`src/rtl/lane_deskew_if.sv`:
```
// Receive-side bundle for the multi-lane deskew stage: per-lane decoder
// symbols in, one aligned symbol column plus status pulses out.
interface lane_deskew_if #(
    parameter int LANES = 4
);
    logic [LANES-1:0]   lane_valid;
    logic [8*LANES-1:0] RxParallel_8;
    logic [LANES-1:0]   RxDataK;
    logic [8*LANES-1:0] ds_data;
    logic [LANES-1:0]   ds_k;
    logic               ds_valid;
    logic               aligned;
    logic               skew_err;
    logic               align_err;
    logic               ovf_err;

    // Decoder side / consumer side (drives symbols, observes the column)
    modport master (
        output lane_valid, RxParallel_8, RxDataK,
        input  ds_data, ds_k, ds_valid, aligned, skew_err, align_err, ovf_err
    );

    // Deskew block side
    modport slave (
        input  lane_valid, RxParallel_8, RxDataK,
        output ds_data, ds_k, ds_valid, aligned, skew_err, align_err, ovf_err
    );
endinterface

```
`src/rtl/lane_deskew.sv`:
```
// Multi-lane receive deskew: each lane is buffered in a small FIFO, lanes are
// lined up on a common K28.5 (COM) symbol, then one symbol per lane is popped
// together every cycle that all lanes have data.
module lane_deskew #(
    parameter int         LANES    = 4,
    parameter int         DEPTH    = 8,
    parameter int         MAX_SKEW = 5,
    parameter logic [7:0] COM      = 8'hBC
) (
    input  logic         RxBitCLK_10,
    input  logic         Reset,
    lane_deskew_if.slave bus
);
    localparam int AW = $clog2(DEPTH);
    localparam int CW = $clog2(MAX_SKEW + 1);

    typedef enum logic {SEARCH, ALIGNED} state_t;

    state_t                   state_q, state_d;
    logic [LANES-1:0][AW:0]   wr_ptr_q, wr_ptr_d;
    logic [LANES-1:0][AW:0]   rd_ptr_q, rd_ptr_d;
    logic [8:0]               mem_q [LANES][DEPTH];
    logic [CW-1:0]            skew_cnt_q, skew_cnt_d;
    logic [8*LANES-1:0]       ds_data_q, ds_data_d;
    logic [LANES-1:0]         ds_k_q, ds_k_d;
    logic                     ds_valid_q, ds_valid_d;
    logic                     skew_err_q, skew_err_d;
    logic                     align_err_q, align_err_d;
    logic                     ovf_err_q, ovf_err_d;

    logic [LANES-1:0]         empty, full, head_k, head_com, pop, push, ovf;
    logic [8*LANES-1:0]       head_data;
    logic                     flush;

    // Per-lane FIFO status and head-of-queue decode
    always_comb begin
        for (int i = 0; i < LANES; i++) begin
            empty[i] = (wr_ptr_q[i] == rd_ptr_q[i]);
            full[i]  = (wr_ptr_q[i][AW] != rd_ptr_q[i][AW]) &&
                       (wr_ptr_q[i][AW-1:0] == rd_ptr_q[i][AW-1:0]);
            {head_k[i], head_data[8*i +: 8]} = mem_q[i][rd_ptr_q[i][AW-1:0]];
            head_com[i] = !empty[i] && head_k[i] && (head_data[8*i +: 8] == COM);
        end
    end

    // Alignment FSM: pop decisions, output column, error pulses
    always_comb begin
        state_d     = state_q;
        skew_cnt_d  = '0;
        ds_data_d   = ds_data_q;
        ds_k_d      = ds_k_q;
        ds_valid_d  = 1'b0;
        skew_err_d  = 1'b0;
        align_err_d = 1'b0;
        ovf_err_d   = 1'b0;
        pop         = '0;
        flush       = 1'b0;
        case (state_q)
            SEARCH: begin
                if (&head_com) begin
                    pop        = '1;
                    ds_data_d  = head_data;
                    ds_k_d     = head_k;
                    ds_valid_d = 1'b1;
                    state_d    = ALIGNED;
                end else begin
                    // Lanes sitting on COM wait; everything else is discarded.
                    pop = ~empty & ~head_com;
                    if (|head_com) begin
                        // MAX_SKEW partial cycles are tolerated; one more times out.
                        if (skew_cnt_q == CW'(MAX_SKEW)) begin
                            skew_err_d = 1'b1;
                            flush      = 1'b1;
                        end else begin
                            skew_cnt_d = skew_cnt_q + 1'b1;
                        end
                    end
                end
            end
            ALIGNED: begin
                if (!(|empty)) begin
                    pop        = '1;
                    ds_data_d  = head_data;
                    ds_k_d     = head_k;
                    ds_valid_d = 1'b1;
                    if ((|head_com) && !(&head_com)) begin
                        align_err_d = 1'b1;
                        flush       = 1'b1;
                        state_d     = SEARCH;
                    end
                end
            end
            default: state_d = SEARCH;
        endcase
        // A push into a full lane that is not popping loses data; this wins
        // over any skew or alignment outcome in the same cycle.
        ovf = bus.lane_valid & full & ~pop;
        if (|ovf) begin
            ovf_err_d   = 1'b1;
            skew_err_d  = 1'b0;
            align_err_d = 1'b0;
            skew_cnt_d  = '0;
            flush       = 1'b1;
            state_d     = SEARCH;
        end
    end

    // FIFO pointer update; a flush empties every lane and drops incoming symbols
    always_comb begin
        for (int i = 0; i < LANES; i++) begin
            push[i] = bus.lane_valid[i] && !flush && (!full[i] || pop[i]);
            if (flush) begin
                wr_ptr_d[i] = '0;
                rd_ptr_d[i] = '0;
            end else begin
                wr_ptr_d[i] = wr_ptr_q[i] + {{AW{1'b0}}, push[i]};
                rd_ptr_d[i] = rd_ptr_q[i] + {{AW{1'b0}}, pop[i]};
            end
        end
    end

    // Control and output registers
    always_ff @(posedge RxBitCLK_10 or negedge Reset) begin
        if (!Reset) begin
            state_q     <= SEARCH;
            wr_ptr_q    <= '0;
            rd_ptr_q    <= '0;
            skew_cnt_q  <= '0;
            ds_data_q   <= '0;
            ds_k_q      <= '0;
            ds_valid_q  <= 1'b0;
            skew_err_q  <= 1'b0;
            align_err_q <= 1'b0;
            ovf_err_q   <= 1'b0;
        end else begin
            state_q     <= state_d;
            wr_ptr_q    <= wr_ptr_d;
            rd_ptr_q    <= rd_ptr_d;
            skew_cnt_q  <= skew_cnt_d;
            ds_data_q   <= ds_data_d;
            ds_k_q      <= ds_k_d;
            ds_valid_q  <= ds_valid_d;
            skew_err_q  <= skew_err_d;
            align_err_q <= align_err_d;
            ovf_err_q   <= ovf_err_d;
        end
    end

    // Symbol storage; contents only matter behind the pointers, so no reset
    always_ff @(posedge RxBitCLK_10) begin
        for (int i = 0; i < LANES; i++) begin
            if (push[i]) begin
                mem_q[i][wr_ptr_q[i][AW-1:0]] <= {bus.RxDataK[i], bus.RxParallel_8[8*i +: 8]};
            end
        end
    end

    assign bus.ds_data   = ds_data_q;
    assign bus.ds_k      = ds_k_q;
    assign bus.ds_valid  = ds_valid_q;
    assign bus.aligned   = (state_q == ALIGNED);
    assign bus.skew_err  = skew_err_q;
    assign bus.align_err = align_err_q;
    assign bus.ovf_err   = ovf_err_q;
endmodule

```
`src/flat_wrapper.sv`:
```
// flat-port wrapper written by rule: the top's interface ports become plain ports
module lane_deskew_flat 
#(
    parameter int         LANES    = 4,
    parameter int         DEPTH    = 8,
    parameter int         MAX_SKEW = 5,
    parameter logic [7:0] COM      = 8'hBC
)
  (RxBitCLK_10, Reset, bus_lane_valid, bus_RxParallel_8, bus_RxDataK, bus_ds_data, bus_ds_k, bus_ds_valid, bus_aligned, bus_skew_err, bus_align_err, bus_ovf_err);
  lane_deskew_if #(.LANES(LANES)) bus_i ();
  input  logic RxBitCLK_10;
  input  logic Reset;
  input wire logic [$bits(bus_i.lane_valid)-1:0] bus_lane_valid;
  input wire logic [$bits(bus_i.RxParallel_8)-1:0] bus_RxParallel_8;
  input wire logic [$bits(bus_i.RxDataK)-1:0] bus_RxDataK;
  output wire logic [$bits(bus_i.ds_data)-1:0] bus_ds_data;
  output wire logic [$bits(bus_i.ds_k)-1:0] bus_ds_k;
  output wire logic [$bits(bus_i.ds_valid)-1:0] bus_ds_valid;
  output wire logic [$bits(bus_i.aligned)-1:0] bus_aligned;
  output wire logic [$bits(bus_i.skew_err)-1:0] bus_skew_err;
  output wire logic [$bits(bus_i.align_err)-1:0] bus_align_err;
  output wire logic [$bits(bus_i.ovf_err)-1:0] bus_ovf_err;
  assign bus_i.lane_valid = bus_lane_valid;
  assign bus_i.RxParallel_8 = bus_RxParallel_8;
  assign bus_i.RxDataK = bus_RxDataK;
  assign bus_ds_data = bus_i.ds_data;
  assign bus_ds_k = bus_i.ds_k;
  assign bus_ds_valid = bus_i.ds_valid;
  assign bus_aligned = bus_i.aligned;
  assign bus_skew_err = bus_i.skew_err;
  assign bus_align_err = bus_i.align_err;
  assign bus_ovf_err = bus_i.ovf_err;
  lane_deskew #(.LANES(LANES), .DEPTH(DEPTH), .MAX_SKEW(MAX_SKEW), .COM(COM)) u_core (.RxBitCLK_10(RxBitCLK_10), .Reset(Reset), .bus(bus_i));
endmodule
```
`config.mk`:
```
export PLATFORM = ihp-sg13g2
export DESIGN_NAME = lane_deskew_flat
export DESIGN_NICKNAME = d
export VERILOG_FILES = /design/src/rtl/lane_deskew_if.sv /design/src/rtl/lane_deskew.sv /design/src/flat_wrapper.sv
export SDC_FILE = /design/constraint.sdc
export NUM_CORES = 1
export LEC_CHECK = 0
export BUFFER_PORTS_ARGS = -buffer_cell sg13g2_buf_2
export CORE_MARGIN = 30
export CORE_UTILIZATION = 35
export DETAILED_ROUTE_END_ITERATION = 10
export GPL_TIMING_DRIVEN = 0
export PLACE_DENSITY = 0.59
export SLEW_MARGIN = 20
export SYNTH_ARGS = -nofsm -noshare
export SYNTH_HDL_FRONTEND = slang
export SYNTH_SLANG_ARGS = --single-unit
```
`constraint.sdc`:
```
create_clock -name RxBitCLK_10 -period 3.1 [get_ports RxBitCLK_10]
set_clock_uncertainty 0.05 [all_clocks]
set_input_delay 0.155 -clock RxBitCLK_10 [delete_from_list [all_inputs] [get_ports RxBitCLK_10]]
set_output_delay 0.155 -clock RxBitCLK_10 [all_outputs]
set_load 0.02 [all_outputs]
```
==> results of run 1 <==
what timing repair did:
action	4_1_cts	5_1_grt
setup endpoints to repair	323	271
pin swaps	6	17
setup buffers	6	3
gates resized for setup	40	37
per-stage QoR:
stage	hold WS (ps)	std cells	util	total power, W	worst slack [ps]
3_5_place_dp	226	1649	0.387	0.0184	-494
3_3_place_gp	228	1555	0.379	0.0180	439
5_1_grt	52.7	1716	0.419	0.0235	1.61
6_report	88.6	1716	0.419	0.0224	155
4_1_cts	45.5	1713	0.416	0.0226	14.5
2_1_floorplan	202	1513	-	0.0163	918
state kept, by name, summed over array words and instances (netlist names):
name / cells
u_core.rd_ptr_q: 16
u_core.bus.ds_data: 32
u_core.bus.aligned: 1
u_core.bus.skew_err: 1
u_core.bus.ds_k: 4
u_core.bus.ovf_err: 1
u_core.bus.align_err: 1
u_core.skew_cnt_q: 3
u_core.bus.ds_valid: 1
u_core.wr_ptr_q: 16
u_core.mem_q: 288
path summary, 6_finish.rpt:
check | depth (start not counted) | endpoint
max | 18 | u_core.mem_q[1][70]$_DFFE_PP_
min | 3 | u_core.wr_ptr_q[12]$_DFF_PN0_
max reg2reg | 18 | u_core.mem_q[1][70]$_DFFE_PP_
min reg2reg | 2 | u_core.bus.ds_data[0]$_DFFE_PN0P_
max in group asynchronous | 5 | u_core.wr_ptr_q[10]$_DFF_PN0_
min in group asynchronous | 3 | u_core.bus.ds_k[2]$_DFFE_PN0P_
cell usage after synthesis, drive strengths merged (9+ instances only):
cell type and instances:
nor2b 11, xor2 24, nand2b 9, inv 16, nor2 27, a221oi 45, nand3 12, nand2 33
nor4 16, dfrbpq 364, a21oi 17, buf 149, or2 10, o21ai 9, mux2 362, mux4 72
layout by cell type, fill, tap and decap left out, types with 5 or more instances in the layout:
cell type / netlist / routed
nand3_1: 12 / 12
dfrbpq_1: 364 / 364
buf_16: 8 / 65
nand2b_1: 9 / 9
nand2_1: 33 / 33
or3_1: 8 / 8
mux4_1: 72 / 72
nor4_1: 12 / 9
or2_1: 10 / 10
buf_2: 35 / 107
nor4_2: 4 / 7
buf_8: 36 / 36
tiehi: 1 / 288
nor3_1: 7 / 7
a21oi_1: 16 / 16
buf_4: 16 / 41
xor2_1: 24 / 24
nor2_1: 26 / 26
buf_1: 54 / 102
a221oi_1: 45 / 45
mux2_1: 362 / 362
o21ai_1: 9 / 9
xnor2_1: 8 / 8
nor2b_1: 11 / 11
inv_1: 13 / 13
nand4_1: 8 / 8
and2_1: 5 / 5
cells by family (layout without fill, tap and decap cells):
group,count (synthesis),count (layout),share of synthesized area
XOR/XNOR,32,32,0.0144
buffers and inverters,165,368,0.0696
AND/OR/NAND/NOR,154,154,0.0448
other,1,288,0.000225
AO/OA/AOI/OAI,76,76,0.0295
flip-flops,364,364,0.553
multiplexers,434,434,0.289
cell type report:
class / instances / area, um2 / share of cell area
tie cells: 288 / 2090 / 0.0545
flip-flops and latches: 364 / 17800 / 0.465
multi-input cells: 696 / 12200 / 0.318
inverters: 16 / 92.5 / 0.00241
clock buffers: 57 / 2590 / 0.0674
repair buffers: 145 / 1360 / 0.0356
plain buffers: 149 / 2150 / 0.0562
clock inverters: 1 / 10.9 / 0.000284
worst reg2reg max path, stage by stage (launching register included):
cell and delay, ps:
dfrbpq_1 210, buf_16 100, buf_16 70, buf_4 160, mux4_1 260, mux2_1 140
or2_1 150, nor4_2 140, buf_2 140, buf_2 100, and3_1 160, a22oi_1 70
buf_4 110, buf_4 90, buf_1 140, a221oi_1 210, buf_8 130, buf_2 190
mux2_1 210
routing by layer:
layer   track usage  share of wire  vias to the layer above
Metal5            0              0                        -
Metal1            -              -                     5518
Metal3        0.103           0.47                       93
Metal2        0.140           0.52                     4842
Metal4            0         0.0085                        0
report_power, final:
group	internal, W	total (W)	switching [W]
combinational	0.00459	0.00796	0.00337
sequential	0.00968	0.0104	0.000725
clock	0.00268	0.00409	0.00141
==> results, run 1 <==
- The instance area after placement is ~0.035 mm2.
- The total DRC errors in the routed layout is 0.
- STA puts the critical path data arrival time at approximately 3100 ps.
- The number of vias in the routed layout is 10,453.
- The power density of the placed cells is 586 mW/mm2.
- The path type of the worst setup path is reg -> reg.
- For this design the static power due to leakage is ~3600 nW.
- Of the available clock period, the critical path in the final layout requires 0.950.
- The number of cell rows is 80.
- The post-synthesis sequential area ratio is 0.553.
- between 80 and 90 I/O pins were placed.
- The combined global-route utilization of all metal layers is 0.0599.
- The run finished with clean final reports.
- The count of nets left with antenna violations once routing finished came out at 0.
- The layout overhead on the synthesized area is 18.8%.
- The most critical setup path has its startpoint at u_core.rd_ptr_q[8]$_DFF_PN0_.
- The maximum clock insertion buffer count is 3.
- The post-detailed-route via-to-cell ratio is ~6.
- The count of input and output buffers is 42.
- The post-detailed-route wirelength per cell is about 36 um.
- The count of hold buffers inserted by post-cts repair is 0.
- The number of clock buffers added by TritonCTS is between 50 and 60.
- Based on the critical path, the design can be clocked at up to approximately 340 MHz.
- The routed length on Metal2 is 31,800 um.
- The first global-routing pass estimated between 90,000 and 100,000 um of wire.
- The endpoint type of the worst setup path is a flip-flop.
- The die width is roughly 360 um.
- The worst hold path startpoint is bus_lane_valid[3].
- The cell area that synthesis handed to floorplanning was approximately 0.032 mm2.
- The source of the worst register-to-register timing path is u_core.rd_ptr_q[8]$_DFF_PN0_.
- The signal on the critical path passes through buf_16 > buf_16 > buf_4 > mux4_1 > mux2_1 > or2_1 > nor4_2 > buf_2 > buf_2 > and3_1 > a22oi_1 > buf_4 > buf_4 > buf_1 > a221oi_1 > buf_8 > buf_2 > mux2_1.
- The number of instances in the synthesized netlist is roughly 1,200.
- In the detailed route, the total length drawn on Metal4 is 522 um.
- The critical path launch point type is a flip-flop.
- The critical path contains buffers and inverters numbering 10 combined.
- The number of hold violations in the final report came to 0.
- The fraction of final layout cells with drive strength greater than 1 is 0.153.
- The max-fanout violation count is 0.
- The effective utilization at floorplan is 0.352.
- The transition time of the tightest slew-check pin is 416 ps.
- The Metal3 routed wirelength is 28,800 um.
- The total non-filler cell area in the finished layout is approximately 0.038 mm2.
- The minimum setup slack among reg-to-reg paths is approximately 150 ps.
- Data on the critical path is required at its endpoint by ~3200 ps.
- The time the worst path needs with I/O delays and setup is 2950 ps.
- The mean instance size in the synthesized netlist is 26.3 um2.
- The floorplan step set the die height to between 300 and 400 um.
- The number of max-slew violations in the final report was 0.
- 0 antenna diodes ended up in the layout.
- The H-tree was split into 3 levels.
- The headroom to the max-slew limit is 0.834.
- By area the synthesized netlist is led by dfrbpq_1, mux2_1, mux4_1.
- Entering global routing, the biggest net connects 9 pins.
- The iteration count of the initial detailed-routing pass is 4.
- The worst-path cell with the longest stage delay is mux4_1.
- After global routing the overflow that remains totals 0.
- The die covers between 0.1 and 0.15 mm2.
- Clock-pin slew was measured on the worst setup and hold paths at 30 ps.
- The well-tap cell count is 0.
- Setup repair after global routing left no endpoint under its margin.
- The tree is rooted in a buf_16.
- Counting flops and latches in the post-synthesis netlist gives about 360.
- The wire length reported by the detailed router is between 60,000 and 70,000 um.
- The total of fill cells in the finished design is around 5,300.
- The total of endpoints with negative setup slack in the final report is 0.
- The area of the core region is 0.0916 mm2.
- The number of DRC markers after the initial detailed-route iteration is between 400 and 500.
- The largest single stage delay on the critical path is 260 ps.
- The min-delay analysis places its worst path in the category in -> reg.
- The insertion delay of the later-clocked pin in the worst-skew pair is about 280 ps.
- Among cell families on the critical path, the largest total delay comes from buffers and inverters.
- The initial antenna violation count is 0.
- Counting every sink on the clock net gives between 300 and 400.
- Max-cap violations in this run came to 0.
- The cell type contributing the most total cell area after synthesis is dfrbpq_1.
- The flip-flop cell with the highest count after synthesis is dfrbpq_1.
- The half-perimeter wire length after detailed placement is ~45,000 um.
- Along the worst path, the maximum fanout reaches 8.
- The area share of the largest cell type after synthesis is 0.553.
- Adding up every negative setup slack in the final design gives 0 ps.
- TritonCTS built the clock tree.
- The number of warnings reported in the yosys synthesis log is 1.
- For this run, the post-layout net count is approximately 1,800.
- The maximum resistive drop on vdd is 9480 uV.
- The number of global-route vias before repair is approximately 12,000.
- The count of cell types in the netlist is 36.
- At the end of routability-driven placement, the weighted congestion stood at approximately 0.49.
Power figures use the tool's default switching activity.
==> run 2, diff against run 1 <==
Settings changed: BUFFER_PORTS_ARGS -buffer_cell sg13g2_buf_2 to -buffer_cell sg13g2_buf_4.
==> run 2 against run 1 <==
Net effect: critical path depth did not move; combinational power rose by 1%; sequential cell count did not move; routed wire length rose by 0.63%; largest cell class unchanged.
==> results, run 2 (synthesis gave the netlist of run 1 again) <==
- The cell sitting at the root of the clock tree is a buf_16.
- The height of the die was 364 um (unchanged).
- The time the worst path needs with I/O delays and setup is 2940 ps (-9.72 ps).
- The insertion delay of the later-clocked pin in the worst-skew pair came to 290 ps (about the same).
- The arrival time at the worst endpoint is 3050 ps (about the same).
- The final non-filler cell total is 1,714 (-0.12%).
- The number of DRC markers after the initial detailed-route iteration is 329 (-23%).
- The instance area after placement is 0.0356 mm2 (+0.65%).
- The final period utilization is 0.947 (-0.00313).
- The power share of the clock group was 0.182 (about the same).
- The leakage power figure came to 3610 nW (-0.35%).
- The combined global-route utilization of all metal layers is 0.0602 (+0.000227).
- The number of max-slew violations in the final report is 0 (unchanged).
- The maximum level of the CTS H-tree was 3 (unchanged).
- The placed cell count was 1,649 (unchanged).
- The area of the core region is 0.0916 mm2 (unchanged).
- The switching power as a share of total power is 0.245 (about the same).
- The part of the total power dissipated in combinational logic is 0.356 (+0.002).
- The post-route setup TNS is 0 ps (unchanged).
- The die outline area is 0.132 mm2 (unchanged).
- Setup repair after global routing left no endpoint under its margin.
- The worst setup path is captured at a flip-flop.
- The die width is 364 um (unchanged).
- The count of pins on the block boundary is 83 (unchanged).
- The maximum resistive drop on vdd came to 12,100 uV (+27%).
- The switching power total is 0.00553 W (+0.54%).
- The total non-filler cell area in the finished layout is 0.0385 mm2 (+0.48%).
- The last weighted congestion value of the routability-driven placer came to 0.486 (unchanged).
- The post-layout net count came to 1,755 (-0.11%).
- The wire length reported by the detailed router was 61,600 um (+0.63%).
- The number of vias in the routed layout is 10,470 (+0.16%).
- The post-detailed-route wirelength per cell is 35.9 um (+0.74%).
- The sequential group share of total power was 0.462 (-0.002).
- The post-detailed-route via-to-cell ratio was 6.11 (+0.28%).
- The most common cell after layout, fill and taps aside is dfrbpq_1.
- Walking the worst path, the cells encountered are buf_16 > buf_16 > buf_4 > mux4_1 > mux2_1 > or2_1 > nor4_2 > buf_2 > buf_1 > and3_1 > a22oi_1 > buf_4 > buf_4 > buf_1 > a221oi_1 > buf_8 > buf_2 > mux2_1.
- The effective utilization at floorplan is 0.352 (unchanged).
- The pin count of the biggest net entering global routing came to 9 (unchanged).
- The critical path launch point type is a flip-flop.
- The flip-flop count of the largest register after layout is 288 (unchanged).
- The cell occurring most often along the worst timing path is buf_4.
- The CTS clock-pin slew for the worst setup and hold paths is 30 ps (about the same).
- The worst setup path is of the reg -> reg kind.
- The number of hold violations in the final report is 0 (unchanged).
- The flow ran to the end, and the final reports show no timing, DRC or antenna violations.
- The maximum achievable frequency is 341 MHz (+0.33%).
- The number of cell rows is 80 (unchanged).
- The headroom to the max-slew limit is 0.837 (+0.00318).
- The power density of the placed cells is 586 mW/mm2 (about the same).
- The number of global-route vias before repair is 11,675 (+0.27%).
- The count of input and output buffers was 42 (unchanged).
- Among cell families on the critical path, the largest total delay comes from buffers and inverters.
- The required time at the endpoint of the critical path is 3210 ps (about the same).
- The number of nets with antenna violations after detailed routing is 0 (unchanged).
- In the layout the commonest cells are dfrbpq_1, mux2_1, tiehi.
- The half-perimeter wire length after detailed placement is 45,600 um (+0.22%).
- The total clock buffers created by CTS is 55 (unchanged).
- The internal portion of total power is 0.0170 W (+0.57%).
- The CTS tree is done.
- The buffering stage count on the worst path with inverters included came to 10 (unchanged).
- The min-delay analysis places its worst path in the category in -> reg.
- The TritonCTS sink count was 364 (unchanged).
- The well-tap cell count was 0 (unchanged).
- The initial antenna violation count is 0 (unchanged).
- The top fanout value on the critical path was 8 (unchanged).
- The number of max-cap violations is 0 (unchanged).
- The fraction of final layout cells with drive strength greater than 1 is 0.151 (-0.00157).
- The iteration count of the initial detailed-routing pass came to 4 (unchanged).
- The transition time of the tightest slew-check pin was 408 ps (-7.96 ps).
- The layout overhead on the synthesized area is 19.4%.
- The worst stage delay on the critical path is 260 ps (about the same).
- The global-route wire length before repair was 90,200 um (+0.20%).
- The maximum clock insertion buffer count is 3 (unchanged).
- The total overflow reported by the global router is 0 (unchanged).
- The count of hold buffers inserted by post-cts repair is 0 (unchanged).
- The total of endpoints with negative setup slack in the final report was 0 (unchanged).
- Among all stages on the critical path, the largest delay is contributed by mux4_1.
- The total DRC errors in the routed layout is 0 (unchanged).
- The max-fanout violation count was 0 (unchanged).
- The final antenna diode count came to 0 (unchanged).
==> run 2: cell count changes in the layout (fill, tap and decap cells not counted) <==
cell    change
nor4_1      -1
buf_2      -40
nor4_2      +1
buf_4      +36
buf_1       +2
==> run 2: power by group through the flow <==
stage | registers (W) | logic, W | clock network [W]
floorplan | 0.0103 | 0.00592 | 0
global route | 0.0106 | 0.00872 | 0.00433
global placement | 0.0104 | 0.00765 | 0
CTS | 0.0104 | 0.00812 | 0.00415
detailed placement | 0.0105 | 0.00804 | 0
finish | 0.0104 | 0.00805 | 0.00411
==> run 2: layout make-up <==
class | count | area, um2
Timing Repair Buffer | 143 | 1540
Buffer | 149 | 2150
Clock buffer | 57 | 2590
Multi-Input combinational cell | 696 | 12200
Tie cell | 288 | 2090
Inverter | 16 | 92.5
Clock inverter | 1 | 10.9
Sequential cell | 364 | 17800
Fill cell | 5266 | 53100
==> run 2: repair_timing <==
action	CTS	global route
pin swaps	5	7
gates resized for setup	34	37
setup buffers	7	0
setup endpoints to repair	323	285
==> run 2: worst register-to-register path: stages (launching register included) <==
cell      delay [ps]
dfrbpq_1         210
buf_16            90
buf_16            70
buf_4            160
mux4_1           260
mux2_1           140
or2_1            150
nor4_2           120
buf_2            130
buf_1            120
and3_1           170
a22oi_1           70
buf_4            110
buf_4             80
buf_1            140
a221oi_1         200
buf_8            130
buf_2            190
mux2_1           210
==> run 2: routing by layer <==
| metal | global-route usage | wire, um | up-vias |
|---|---|---|---|
| Metal3 | 0.104 | 29200 | 97 |
| Metal2 | 0.138 | 31400 | 4834 |
| Metal1 | - | - | 5535 |
| Metal4 | 0.00127 | 924 | 4 |
| Metal5 | 0 | 42 | - |
==> run 2: final timing paths <==
check	cells past startpoint	slack, ps	end	start
max	18	160	u_core.mem_q[2][39]$_DFFE_PP_	u_core.rd_ptr_q[8]$_DFF_PN0_
min	3	70	u_core.wr_ptr_q[12]$_DFF_PN0_	bus_lane_valid[3]
max reg2reg	18	160	u_core.mem_q[2][39]$_DFFE_PP_	u_core.rd_ptr_q[8]$_DFF_PN0_
min reg2reg	2	250	u_core.bus.ds_data[0]$_DFFE_PN0P_	u_core.bus.ds_data[0]$_DFFE_PN0P_
max in group asynchronous	5	1830	u_core.rd_ptr_q[13]$_DFF_PN0_	Reset
min in group asynchronous	3	470	u_core.bus.ds_k[2]$_DFFE_PN0P_	Reset
==> run 2: metrics by stage <==
stage	worst slack, ps	total power, W	hold slack (ps)	utilization
floorplan	918	0.0163	202	-
global placement	428	0.0181	231	0.382
detailed placement	-496	0.0185	235	0.389
CTS	0.552	0.0227	36.3	0.419
global route	1.30	0.0236	53.4	0.421
finish	165	0.0226	73.1	0.421
==> run 3, diff against run 2 <==
Settings changed: CORE_UTILIZATION 35 to 43, PLACE_DENSITY 0.59 to 0.68.
==> run 3 against run 2 <==
Net effect: sequential share of layout area grew 0.20 points; power shrank 1.4%; highest routed layer is now Metal4; combinational power shrank 0.5%; routed wire length shrank 4.4%; largest cell class unchanged.
==> results, run 3 (synthesis gave the netlist of run 1 again) <==
- The endpoint identified for the worst register-to-register timing path is u_core.mem_q[2][31]$_DFFE_PP_.
- The leakage power figure is 2560 nW (-29%).
- The depth of the most critical reg-to-reg path is 17 (-1).
- The CTS clock-pin slew for the worst setup and hold paths is 30 ps (about the same).
- The count of pins on the block boundary is 83 (unchanged).
- The worst-case setup margin in the final layout is 156 ps (-8.85 ps).
- The TritonCTS sink count is 364 (unchanged).
- In this run the most critical hold path is launched from bus_lane_valid[2].
- The maximum achievable frequency came to 340 MHz (-0.30%).
- The wire length reported by the detailed router is 58,900 um (-4.4%).
- The post-detailed-route wirelength per cell is 34.3 um (-4.4%).
- The switching power total is 0.00543 W (-1.8%).
- The number of cell rows was 72 (-10%).
- The worst hold path depth came to 3 (unchanged).
- The number of DRC markers after the initial detailed-route iteration was 468 (+42%).
- The final period utilization was 0.950 (+0.00286).
- Among all stages on the critical path, the largest delay is contributed by nand4_1.
- Leaving out fill and tap cells, the most frequent cells in the layout are dfrbpq_1, mux2_1, tiehi.
- The iteration count of the initial detailed-routing pass is 4 (unchanged).
- The sequential group share of total power is 0.469 (+0.007).
- The most common cell after layout, fill and taps aside is dfrbpq_1.
- The total of fill cells in the finished design is 3,856 (-27%).
- The flow ran to the end, and the final reports show no timing, DRC or antenna violations.
- The half-perimeter wire length after detailed placement was 44,200 um (-3.1%).
- The post-route setup TNS is 0 ps (unchanged).
- The number of global-route vias before repair was 11,832 (+1.3%).
- The time the worst path needs with I/O delays and setup is 2940 ps (+8.85 ps).
- The total DRC errors in the routed layout is 0 (unchanged).
- In this run the critical register-to-register path is launched from u_core.rd_ptr_q[6]$_DFF_PN0_.
- The arrival time at the worst endpoint is 3110 ps (+60 ps).
- The power density of the placed cells is 580 mW/mm2 (-1.0%).
- The global-route wire length before repair was 88,200 um (-2.3%).
- The insertion delay of the later-clocked pin in the worst-skew pair is 330 ps (+40 ps).
- The total clock buffers created by CTS is 55 (unchanged).
- The total of endpoints with negative setup slack in the final report is 0 (unchanged).
- The number of nets with antenna violations after detailed routing is 0 (unchanged).
- The routed length on Metal2 was 30,900 um (-1.7%).
- The number of hold violations in the final report is 0 (unchanged).
- The class of the most critical hold timing path is in -> reg.
- The die outline area came to 0.111 mm2 (-16%).
- The maximum level of the CTS H-tree was 3 (unchanged).
- The die width came to 334 um (-8.2%).
- The setup slack after placement is -439 ps (+56.6 ps).
- The fraction of final layout cells with drive strength greater than 1 is 0.148 (-0.00300).
- The part of the total power dissipated in combinational logic is 0.360 (+0.004).
- The uppermost signal routing layer after detailed routing is Metal4.
- The worst stage delay on the critical path was 250 ps (about the same).
- The signal on the critical path passes through buf_4 > buf_8 > buf_2 > mux4_1 > mux2_1 > nand4_1 > nor4_2 > and2_1 > buf_4 > a21oi_2 > buf_8 > buf_16 > buf_1 > a221oi_1 > buf_8 > buf_2 > mux2_1.
- The headroom to the max-slew limit is 0.841 (+0.00307).
- The Metal4 routed wirelength is 679 um (-27%).
- The path with the worst hold slack has its endpoint at u_core.wr_ptr_q[8]$_DFF_PN0_.
- The internal portion of total power is 0.0168 W (-1.3%).
- The worst setup path is captured at a flip-flop.
- Setup repair after global routing left no endpoint under its margin.
- The minimum setup slack among reg-to-reg paths is 160 ps (about the same).
- The top fanout value on the critical path is 8 (unchanged).
- The max-fanout violation count is 0 (unchanged).
- The pin count of the biggest net entering global routing is 9 (unchanged).
- The CTS tree is done.
- The transition time of the tightest slew-check pin is 400 ps (-7.70 ps).
- The number of max-slew violations in the final report is 0 (unchanged).
- The number of max-cap violations was 0 (unchanged).
- The flip-flop count of the largest register after layout is 288 (unchanged).
- Relative to the synthesized area, the layout overhead comes to 18.9%.
- The post-detailed-route via-to-cell ratio came to 6.15 (+0.72%).
- The count of input and output buffers is 42 (unchanged).
- The power share of the clock group is 0.171 (-0.011).
- The well-tap cell count is 0 (unchanged).
- The required time at the endpoint of the critical path is 3260 ps (+50 ps).
- The final antenna diode count is 0 (unchanged).
- The critical path launch point type is a flip-flop.
- The Metal3 routed wirelength is 27,300 um (-6.5%).
- The total overflow reported by the global router is 0 (unchanged).
- The post-layout net count is 1,756 (+0.057%).
- The cell occurring most often along the worst timing path is buf_8.
- The setup path with the least slack is of type reg -> reg.
- The effective utilization at floorplan is 0.433 (+0.0810).
- The last weighted congestion value of the routability-driven placer is 0.486 (about the same).
- The area of the core region is 0.0745 mm2 (-19%).
- The initial antenna violation count came to 0 (unchanged).
- The height of the die came to 334 um (-8.2%).
- The clock root buffer is buf_8.
- The maximum resistive drop on vdd was 6630 uV (-45%).
- The final cell utilization of the core is 0.515 (+0.0945).
- The number of vias in the routed layout is 10,552 (+0.78%).
- The combined global-route utilization of all metal layers is 0.0680 (+0.00784).
- The switching power as a share of total power came to 0.244 (-0.000869).
- The maximum clock insertion buffer count is 3 (unchanged).
==> run 3: how the worst max path moves through the flow <==
stage | startpoint | endpoint | slack [ps] | depth (start not counted)
6_report | u_core.rd_ptr_q[6]$_DFF_PN0_ | u_core.mem_q[2][31]$_DFFE_PP_ | 160 | 17
5_1_grt | u_core.rd_ptr_q[8]$_DFF_PN0_ | u_core.mem_q[0][60]$_DFFE_PP_ | 0.005 | 18
4_1_cts | u_core.rd_ptr_q[8]$_DFF_PN0_ | u_core.mem_q[0][29]$_DFFE_PP_ | 10 | 18
3_5_place_dp | u_core.rd_ptr_q[8]$_DFF_PN0_ | u_core.mem_q[0][26]$_DFFE_PP_ | -440 | 17
3_3_place_gp | u_core.rd_ptr_q[8]$_DFF_PN0_ | u_core.mem_q[0][28]$_DFFE_PP_ | 510 | 14
2_1_floorplan | u_core.rd_ptr_q[8]$_DFF_PN0_ | u_core.mem_q[1][0]$_DFFE_PP_ | 920 | 14
==> run 3: layout make-up <==
cell class	count	area (um2)	share of cell area
flip-flops and latches	364	17800	0.465
repair buffers	144	1590	0.0414
tie cells	288	2090	0.0545
inverters	16	92.5	0.00241
multi-input cells	696	12200	0.318
plain buffers	149	2150	0.0562
clock buffers	57	2390	0.0623
clock inverters	1	10.9	0.000284
==> run 3: what timing repair did <==
| item | 4_1_cts | 5_1_grt |
|---|---|---|
| endpoints found under the setup margin | 327 | 260 |
| hold buffers | 3 | 0 |
| pin swaps | 4 | 21 |
| endpoints found under the hold margin | 3 | 0 |
| setup buffers | 5 | 1 |
| gates resized for setup | 36 | 34 |
==> run 3: routing by layer <==
metal / vias to the layer above / track usage
Metal4: 0 / 0.0000378
Metal1: 5528 / -
Metal2: 4878 / 0.161
Metal3: 146 / 0.116
Metal5: - / 0
==> run 3: through the flow <==
stage	cell area (um2)	total power, W	hold slack (ps)	std cells
detailed placement	35600	0.0185	253	1648
CTS	38200	0.0223	3.34	1714
floorplan	34300	0.0163	202	1513
global placement	35000	0.0180	244	1555
global route	38400	0.0232	15.8	1715
finish	38400	0.0223	45.1	1715
==> run 3: power groups by stage <==
stage,sequential (W),clock (W),combinational [W]
CTS,0.0105,0.00385,0.00804
detailed placement,0.0105,0,0.00795
finish,0.0104,0.00380,0.00801
global placement,0.0104,0,0.00754
floorplan,0.0103,0,0.00592
global route,0.0106,0.00401,0.00862
==> run 3: worst max-delay path, delay by kind of cell (launching register included) <==
family                 cells  cell delay (ps)
buffers and inverters      9             1150
and+or+nand+nor            3              590
muxes                      3              550
AOI/OAI and AO/OA          2              300
DFF                        1              170
